`config.mk`:
```
export PLATFORM = ihp-sg13g2
export DESIGN_NAME = hazard_stall_unit
export DESIGN_NICKNAME = d
export VERILOG_FILES = /design/src/rtl/hazard_stall_unit.sv
export SDC_FILE = /design/constraint.sdc
export NUM_CORES = 1
export LEC_CHECK = 0
export BUFFER_PORTS_ARGS = -buffer_cell sg13g2_buf_2
export CAP_MARGIN = 20
export CORE_ASPECT_RATIO = 1.2
export CORE_MARGIN = 24
export CORE_UTILIZATION = 40
export CTS_BUF_LIST = sg13g2_buf_8
export DETAILED_ROUTE_END_ITERATION = 16
export HOLD_SLACK_MARGIN = 0.02
export PLACE_DENSITY_LB_ADDON = 0.05
export SKIP_LAST_GASP = 1
export SYNTH_ARGS = -nofsm -noshare
export SYNTH_HDL_FRONTEND = slang
export SYNTH_SLANG_ARGS = --single-unit
```
`constraint.sdc`:
```
create_clock -name clk -period 4.4 [get_ports clk]
set_input_delay 0.22 -clock clk [delete_from_list [all_inputs] [get_ports clk]]
set_output_delay 0.22 -clock clk [all_outputs]
set_load 0.01 [all_outputs]
```
`src/rtl/hazard_stall_unit.sv`:
```
// Decode-stage interlock: tracks recently issued producers and stalls dependent consumers.
// Also keeps a saturating stall-cycle counter and a sticky watchdog for long stall runs.
//
// state    | meaning
// ST_IDLE  | no stall in progress; run_cnt_q held at 0
// ST_STALL | consecutive stall run in progress; run_cnt_q counts its cycles
module hazard_stall_unit #(
  parameter int ADDR_W    = 3,
  parameter int LOAD_LAT  = 1,
  parameter int CNT_W     = 16,
  parameter int MAX_STALL = 8
) (
  input  logic              clk,
  input  logic              rst,
  input  logic              dec_valid,
  input  logic [ADDR_W-1:0] dec_src1,
  input  logic [ADDR_W-1:0] dec_src2,
  input  logic              dec_src1_used,
  input  logic              dec_src2_used,
  input  logic              dec_is_branch,
  input  logic              dec_is_load,
  input  logic              dec_reg_write,
  input  logic [ADDR_W-1:0] dec_dst,
  input  logic              flush,
  output logic              stall,
  output logic [CNT_W-1:0]  stall_cnt,
  output logic              stall_err
);

  localparam int D = LOAD_LAT + 1;
  localparam logic [CNT_W:0] MAX_RUN = (CNT_W+1)'(MAX_STALL);

  typedef enum logic {ST_IDLE = 1'b0, ST_STALL = 1'b1} state_t;

  typedef struct packed {
    logic              valid;
    logic              is_load;
    logic              reg_write;
    logic [ADDR_W-1:0] dst;
  } trk_t;

  trk_t             trk_q [D];
  trk_t             new_ent;
  state_t           state_q;
  logic [CNT_W-1:0] run_cnt_q;
  logic [CNT_W-1:0] stall_cnt_q;
  logic [CNT_W-1:0] stall_cnt_d;
  logic [CNT_W:0]   run_len;
  logic [D-1:0]     hit1;
  logic [D-1:0]     hit2;
  logic             hazard;
  logic             err_q;
  logic             err_hit;

  // Branches resolve in decode, so they also wait on a plain ALU result one slot away
  // and on a load for one extra slot compared to ALU consumers.
  always_comb begin
    hazard = 1'b0;
    hit1   = '0;
    hit2   = '0;
    for (int k = 0; k < D; k++) begin
      hit1[k] = dec_src1_used && trk_q[k].valid && trk_q[k].reg_write && (dec_src1 == trk_q[k].dst);
      hit2[k] = dec_src2_used && trk_q[k].valid && trk_q[k].reg_write && (dec_src2 == trk_q[k].dst);
      if ((hit1[k] || hit2[k]) &&
          (dec_is_branch ? (k == 0 || trk_q[k].is_load)
                         : (trk_q[k].is_load && k < LOAD_LAT)))
        hazard = 1'b1;
    end
  end

  assign stall = dec_valid && !flush && hazard;

  always_comb begin
    new_ent           = '0;
    new_ent.valid     = dec_valid && !stall && !flush;
    new_ent.is_load   = dec_is_load;
    new_ent.reg_write = dec_reg_write;
    new_ent.dst       = dec_dst;
  end

  // run_len includes the current cycle, so the watchdog shows up during the offending cycle.
  assign run_len     = {1'b0, run_cnt_q} + (CNT_W+1)'(1);
  assign err_hit     = stall && (run_len >= MAX_RUN);
  assign stall_cnt_d = (stall && stall_cnt_q != '1) ? stall_cnt_q + CNT_W'(1) : stall_cnt_q;

  assign stall_cnt = stall_cnt_q;
  assign stall_err = err_q || err_hit;

  always_ff @(posedge clk or negedge rst) begin
    if (!rst) begin
      for (int k = 0; k < D; k++) trk_q[k] <= '0;
      state_q     <= ST_IDLE;
      run_cnt_q   <= '0;
      stall_cnt_q <= '0;
      err_q       <= 1'b0;
    end else begin
      trk_q[0] <= new_ent;
      for (int k = 1; k < D; k++) trk_q[k] <= trk_q[k-1];
      stall_cnt_q <= stall_cnt_d;
      if (err_hit) err_q <= 1'b1;
      case (state_q)
        ST_IDLE: begin
          if (stall) begin
            state_q   <= ST_STALL;
            run_cnt_q <= CNT_W'(1);
          end
        end
        ST_STALL: begin
          if (!stall) begin
            state_q   <= ST_IDLE;
            run_cnt_q <= '0;
          end else if (run_cnt_q != '1) begin
            run_cnt_q <= run_cnt_q + CNT_W'(1);
          end
        end
        default: begin
          state_q   <= ST_IDLE;
          run_cnt_q <= '0;
        end
      endcase
    end
  end

endmodule

```
## After elaboration in Yosys (flattened, before gate mapping)

Index checks and enable logic that the tools add are counted.

| storage, ports and cells | value |
|---|---|
| flip-flop bits (word level) | 46 |
| latch bits | 0 |
| memory bits (writable) | 0 |
| bits in read-only memories | 0 |
| input bits | 18 |
| output and inout bits | 18 |
| memories kept | 0 |

| operators by class | value |
|---|---|
| add/sub/neg operators | 3 |
| $mul | 0 |
| div/mod/pow operators | 0 |
| $lt $le $gt $ge | 1 |
| equality and inequality tests | 8 |
| shift-type cells | 0 |
| muxes and demuxes | 9 |
| bitwise gates (word level) | 1 |
| reduce and logical (&&, ||, !) cells | 26 |

Operator list:

| cell | number |
|---|---|
| two-way mux 16 bit | 3 |
| adder 16 x 1 -> 16 bit, second input constant | 2 |
| != test 16 bit, second input constant | 2 |
| one-hot mux 16 bit (2 select lines) | 1 |
| logical AND 1 bit | 20 |
| adder 16 x 1 -> 17 bit, second input constant | 1 |
| greater-or-equal comparator 17 x 4 -> 1 bit, second input constant | 1 |
| equality test 3 bit | 4 |
| two-way mux 1 bit | 5 |
| logical OR 1 bit | 3 |
| != test 3 x 2 -> 1 bit, second input constant | 1 |
| zero test 1 bit | 2 |
| != test 2 bit, second input constant | 1 |
| AND reduction 2 bit | 1 |
| inverter 1 bit | 1 |

## Logic depth before layout (Yosys ltp)

Gate-level depths: netlist of run 1.

| logic depth | value |
|---|---|
| word-level depth | 11 |
| gate-level depth with buffers | 8 |

## Worst setup path after synthesis of run 1

No wires, ideal clock.

| timing path | value |
|---|---|
| path type | flip-flop to flip-flop |
| start | reg run_cnt_q[2] |
| end | reg run_cnt_q[7] |
| library setup time | 0.125 ns |
| arrival | 1.285 ns |
| path slack | 2.991 ns |
| stages on the path, launching flop included | 7 |
| buffers on the path | 0 |
| clock period less this slack | 1.409 ns |
| cell sequence | dfrbpq_1 -> nand4_1 -> nor4_2 -> nand4_1 -> nor3_2 -> o21ai_1 -> a21oi_1 |

| on the way | value |
|---|---|
| word-level cells in the longest chain between the ends | 4 |
| elaborated cells between the ends (all ways) | 7 |

RTL lines:

| item | line | source |
|---|---|---|
| start, declared | 45 | `logic [CNT_W-1:0] run_cnt_q;` |
| start signal, assigned | 113 | `run_cnt_q <= run_cnt_q + CNT_W'(1);` |
| adder 16 x 1 -> 16 bit | 113 |  |
| two-way mux 16 bit | 112 | `end else if (run_cnt_q != '1) begin` |
| two-way mux 16 bit | 109 | `if (!stall) begin` |
| one-hot mux 16 bit (2 select lines) | 101 | `case (state_q)` |

Several ways; a longest one is shown, not always the timed one. The select of a mux whose other input is x is not followed.
A chain may end at the register's enable or synchronous reset.

## Final worst setup path of run 1

| timing path | value |
|---|---|
| start | reg run_cnt_q[0] |
| end | reg run_cnt_q[9] |

Same word-level chain as after synthesis.

==> results.toml, run 1 <==
[routing]
first_pass_iters = 4
vias = 1797
wl_mm = 7.223
wl_per_cell_um = 24.82
postRouteAntennaNets = 0
drc = 0
wl_metal3_mm = 3.273
drt_iter0_markers = 159
wl_metal2_mm = 3.835
viasPerCell = 6.175
wl_metal4_um = 114

[finish]
final_nets = 309
drive_gt1_frac = 0.1615
area_growth_pct = 14.19
layoutNonFillerInstCount = 291
antenna_cells = 0
fin_util = 0.4829
stdcell_area_sq_um = 4759

[placed_design]
pre_cts_ws_ns = 2.711
place.gp.congestion = 0.4935
dp_hpwl_mm = 5.490
dp_cells = 280
placed_cell_area_sq_um = 4536
portBuffers = 35

[clock_network]
clk_pin_slew_ns = 0.03
cts_tree = "built"
hold_buffers = 0
postCtsSetupRepairBufs = 0
cts_root_buffer = "buf_8"
cts.repair.resized = 0
cts_buffer_depth = 2
numCtsBuffers = 9
cts.sinks = 46
cts_htree_levels = 3
insertion_delay_ns = 0.17

[critical_path]
crit_chain = "nand4_1 > nor4_2 > nand4_1 > nor3_2 > o21ai_1 > a21oi_1"
slowest_stage = "nor3_2"
critPathBufInv = 0
cp-start-kind = "flip-flop"
timing.rr.start = "run_cnt_q[0]"
r2r_setup_slack_ns = 2.74
cp.depth = 6
critical_path_class = "reg -> reg"
critPathMaxFanout = 7
r2r_cells = 6
cp.arrival_ns = 1.71
path_common_cell = "nand4_1"
cp_top_family = "simple AND/OR/NAND/NOR gates"
cp.required_ns = 4.45
slowest_delay_ns = 0.31
cp-end-kind = "flip-flop"
r2r_end = "run_cnt_q[9]"
critPathLaunch = "run_cnt_q[0]"

[grt]
track_usage = 0.04638
grt_max_degree = 9
grt_pass1_vias = 1948
antenna_found_initial = 0
grt_first_pass_wirelength_mm = 11.67
grt.overflow.total = 0

[synthesis]
synthCells = 238
synth.top_cells.by_count = "dfrbpq_1, xnor2_1, nand4_1, nand2_1, o21ai_1"
postSynthRegisterBits = 46
seq_area_frac_synth = 0.5407
ys_top_cells_by_area = "dfrbpq_1, xnor2_1, nand4_1, o21ai_1, nand3_1"
synth_ff_type = "dfrbpq_1"
yosys.area.top_type = "dfrbpq_1"
synthesis.area_sq_um = 4168
yosysTopAreaCellShare = 0.5407
synth_nets = 256
yosysWarnings = 1
yosysUniqueCellTypes = 27
avgSynthCellArea_sq_um = 17.51
synth_most_common_cell = "dfrbpq_1"

[floorplanning]
pin_count = 36
row_count = 28
initial_core_util = 0.4229
die_width_um = 141.2
die-area_sq_um = 22560
n_tap_cell = 0
core_area_sq_um = 9856
die_y_um = 159.8

[power_and_ir_drop]
ir_drop_v = 0.001605
power_density_nw_per_um2 = 209.7
p_leak_nw = 336.3

[sta]
drv_fanout = 0
timing.final.crit_share = 0.3779
period_needed_ns = 1.663
tightestPinTransition_ns = 0.4579
fmax_mhz = 601.4
fin_tns_setup_ns = 0
rsz0062_at_grt = "no"
relSlewSlack = 0.8174
worst_slack_ns = 2.737
timing_hold_violations_final = 0
slew_viol_final = 0
fin_worst_skew_ns = 0.002461
setup_viol = 0

[hold_path]
worstHoldPathType = "in -> reg"
worstHoldStart = "dec_dst[1]"
min_to = "trk_q[7]"
hold_depth = 1

[status]
outcome = "finished, final reports clean"

[run]
maxCapViolCount = 0
==> registers in the layout, indices dropped and copies added (netlist names) <==
register   count
run_cnt_q     16
trk_q         12
state_q        1
stall_cnt     16
err_q          1
==> logic make-up after synthesis <==
| group | count (synthesis) | synth area share |
|---|---|---|
| AND/OR/NAND/NOR | 96 | 0.2190 |
| flip-flops | 46 | 0.5407 |
| AO/OA/AOI/OAI | 44 | 0.1058 |
| XOR/XNOR | 26 | 0.09056 |
| buffers and inverters | 24 | 0.03483 |
| multiplexers | 2 | 0.009143 |
==> per-layer routing <==
metal | share of wire | up-vias | global-route usage
Metal4 | 0.016 | 0 | 0.0004031
Metal1 | - | 980 | -
Metal2 | 0.53 | 798 | 0.1121
Metal3 | 0.45 | 19 | 0.07653
Metal5 | 0 | - | 0
==> layout by cell type (no fill, tap or decap), drive strengths merged <==
cell type / netlist / layout
a21o: 8 / 8
a21oi: 14 / 14
a221oi: 1 / 1
a22oi: 4 / 4
and2: 7 / 7
and3: 2 / 2
and4: 1 / 1
buf: 8 / 59
dfrbpq: 46 / 46
inv: 16 / 18
mux2: 2 / 2
nand2: 17 / 17
nand2b: 5 / 5
nand3: 15 / 15
nand3b: 1 / 1
nand4: 23 / 23
nor2: 10 / 10
nor3: 8 / 8
nor4: 3 / 3
o21ai: 17 / 17
or2: 2 / 2
or3: 1 / 1
or4: 1 / 1
xnor2: 26 / 26
==> layout make-up <==
type	count	area [sq um]
Clock inverter	2	10.89
Fill cell	603	5097
Timing Repair Buffer	50	426.4
Clock buffer	9	212.3
Sequential cell	46	2253
Multi-Input combinational cell	168	1769
Inverter	16	87.09
==> how the worst max path moves through the flow <==
stage,to,slack (ns)
3_5_place_dp,run_cnt_q[7],2.71
2_1_floorplan,run_cnt_q[7],2.99
5_1_grt,run_cnt_q[7],2.55
4_1_cts,stall,2.71
3_3_place_gp,run_cnt_q[7],2.75
6_report,run_cnt_q[9],2.74
==> stage by stage <==
| stage | hold slack, ns | total power, W |
|---|---|---|
| detailed placement | 0.1992 | 0.0007466 |
| finish | 0.1333 | 0.0009980 |
| CTS | 0.1220 | 0.001007 |
| floorplan | 0.1931 | 0.0007099 |
| global placement | 0.2019 | 0.0007460 |
| global route | 0.1143 | 0.001039 |
==> where the power goes <==
group | internal, W | switching (W)
Combinational | 0.0000407 | 0.0000500
Clock | 0.000152 | 0.000105
Sequential | 0.000618 | 0.0000325
Total | 0.000811 | 0.000187
==> worst register-to-register path, stage delays in order (launching register included) <==
cell	delay, ns
dfrbpq_1	0.20
nand4_1	0.30
nor4_2	0.25
nand4_1	0.26
nor3_2	0.31
o21ai_1	0.12
a21oi_1	0.08
Power figures use the tool's default switching activity.
==> inputs of run 2 (changes only) <==
- clock period: 4.4 -> 1.4 ns (I/O delays scaled with it)
==> results.toml, run 2 (synthesis results as in run 1) <==
[clock_network]
cts_htree_levels = 3
insertion_delay_ns = 0.17
cts_buffer_depth = 2
clk_pin_slew_ns = 0.03
cts.sinks = 46
numCtsBuffers = 9
cts_tree = "built"
cts_root_buffer = "buf_8"

[grt]
grt_max_degree = 9
grt_first_pass_wirelength_mm = 12.12
grt_pass1_vias = 2024
antenna_found_initial = 0
track_usage = 0.04767
grt.overflow.total = 0

[power_and_ir_drop]
p_leak_nw = 328.5
pwr-share-clk = 0.254
ir_drop_v = 0.006061
swShare = 0.1871
p_seq_frac = 0.648
switchingPower_w = 0.0005899
combPwrFrac = 0.098
finalPower_w = 0.003154
p_int_w = 0.002563
power_density_nw_per_um2 = 628.8

[floorplanning]
row_count = 28
die_y_um = 159.8
pin_count = 36
die-area_sq_um = 22560
core_area_sq_um = 9856
die_width_um = 141.2
n_tap_cell = 0
initial_core_util = 0.4229

[sta]
slew_viol_final = 0
timing.final.crit_share = 0.9286
fin_tns_setup_ns = 0
tightestPinTransition_ns = 0.2636
rsz0062_at_grt = "yes"
setup_viol = 0
fmax_mhz = 769.2
period_needed_ns = 1.300
relSlewSlack = 0.8949
drv_fanout = 0
timing_hold_violations_final = 0
fin_worst_skew_ns = 0.003004

[finish]
seqCellArea_sq_um = 2253
fin_util = 0.5088
final_nets = 331
n_fill_cell = 567
final_common_cell = "dfrbpq_1"
drive_gt1_frac = 0.1885
antenna_cells = 0
final_cell_mix = "dfrbpq_1, buf_2, xnor2_1, buf_1, nand4_1"
multiInputGateArea_sq_um = 1789
area_growth_pct = 20.33

[run]
maxCapViolCount = 0

[hold_path]
hold_depth = 3
worstHoldPathType = "in -> reg"

[routing]
wl_metal3_mm = 3.371
wl_metal4_um = 46
postRouteAntennaNets = 0
wl_metal2_mm = 3.962
wl_per_cell_um = 23.58
wl_mm = 7.380
drc = 0
first_pass_iters = 4
vias = 1888
drt_iter0_markers = 161
viasPerCell = 6.032

[critical_path]
slowest_delay_ns = 0.20
crit_chain = "nand4_1 > buf_1 > nor4_1 > buf_1 > a21o_1 > nand3_1 > o21ai_1"
path_common_cell = "buf_1"
cp.depth = 7
r2r_cells = 7
slowest_stage = "dfrbpq_1"
cp-start-kind = "flip-flop"
cp.required_ns = 1.44
critPathBufInv = 2
critical_path_class = "reg -> reg"
cp_top_family = "simple AND/OR/NAND/NOR gates"
cp.arrival_ns = 1.34
critPathMaxFanout = 5
cp-end-kind = "flip-flop"

[placed_design]
dp_hpwl_mm = 5.768
place.gp.congestion = 0.4959
portBuffers = 35

[status]
outcome = "finished, final reports clean"
-- run 2: cell types whose count changed in the layout (fill, tap and decap cells not counted), sizes merged --
cell and delta:
buf +17, dlygate4sd3 +5
-- run 2: layout make-up --
class                   instances  share of cell area
flip-flops and latches         46              0.4493
multi-input cells             168              0.3567
repair buffers                 72              0.1321
clock buffers                   9             0.04233
inverters                      16             0.01737
clock inverters                 2            0.002171
-- run 2: power groups by stage --
stage	Clock [W]	Combinational, W	Sequential, W
after global routing	0.000878	0.000353	0.00206
after CTS	0.000825	0.000311	0.00204
after floorplan	0	0.000197	0.00203
after detailed placement	0	0.000299	0.00206
final	0.000802	0.000309	0.00204
after global placement	0	0.000298	0.00206
-- run 2: per-stage QoR --
| stage | std cells | cell area, sq um | setup WS (ns) | hold WS, ns |
|---|---|---|---|---|
| CTS | 312 | 4979 | 0.03100 | 0.09871 |
| detailed placement | 296 | 4674 | 0.08122 | 0.1619 |
| finish | 313 | 5015 | 0.09997 | 0.1065 |
| floorplan | 238 | 4168 | 0.006538 | 0.1022 |
| global placement | 296 | 4674 | 0.09510 | 0.1622 |
| global route | 313 | 5015 | -0.02992 | 0.1008 |
-- run 2: routing by layer --
layer / up-vias / global-route usage / share of wire
Metal3: 14 / 0.07859 / 0.46
Metal1: 1033 / - / -
Metal2: 841 / 0.1157 / 0.54
Metal4: 0 / 0 / 0.0062
Metal5: - / 0 / 0
-- run 2: worst paths after layout --
kind / startpoint / to / slack (ns)
min in group asynchronous: rst / stall_cnt[4] / 0.13
worst max-delay path: run_cnt_q[1] / run_cnt_q[14] / 0.1
max in group asynchronous: rst / trk_q[10] / 0.82
worst max register to register: run_cnt_q[1] / run_cnt_q[14] / 0.1
worst min-delay path: dec_valid / trk_q[11] / 0.11
worst min register to register: trk_q[9] / trk_q[3] / 0.20
-- run 2: timing repair --
item                                   CTS  global route
setup buffers                            0             1
gates resized for setup                  0             5
hold buffers                             5             0
endpoints found under the hold margin    5             0
setup endpoints to repair                0            27
-- run 2: worst min-delay path, cell delays in order --
cell and delay [ns]:
buf_2 0.06, nand2b_1 0.06, a221oi_1 0.05
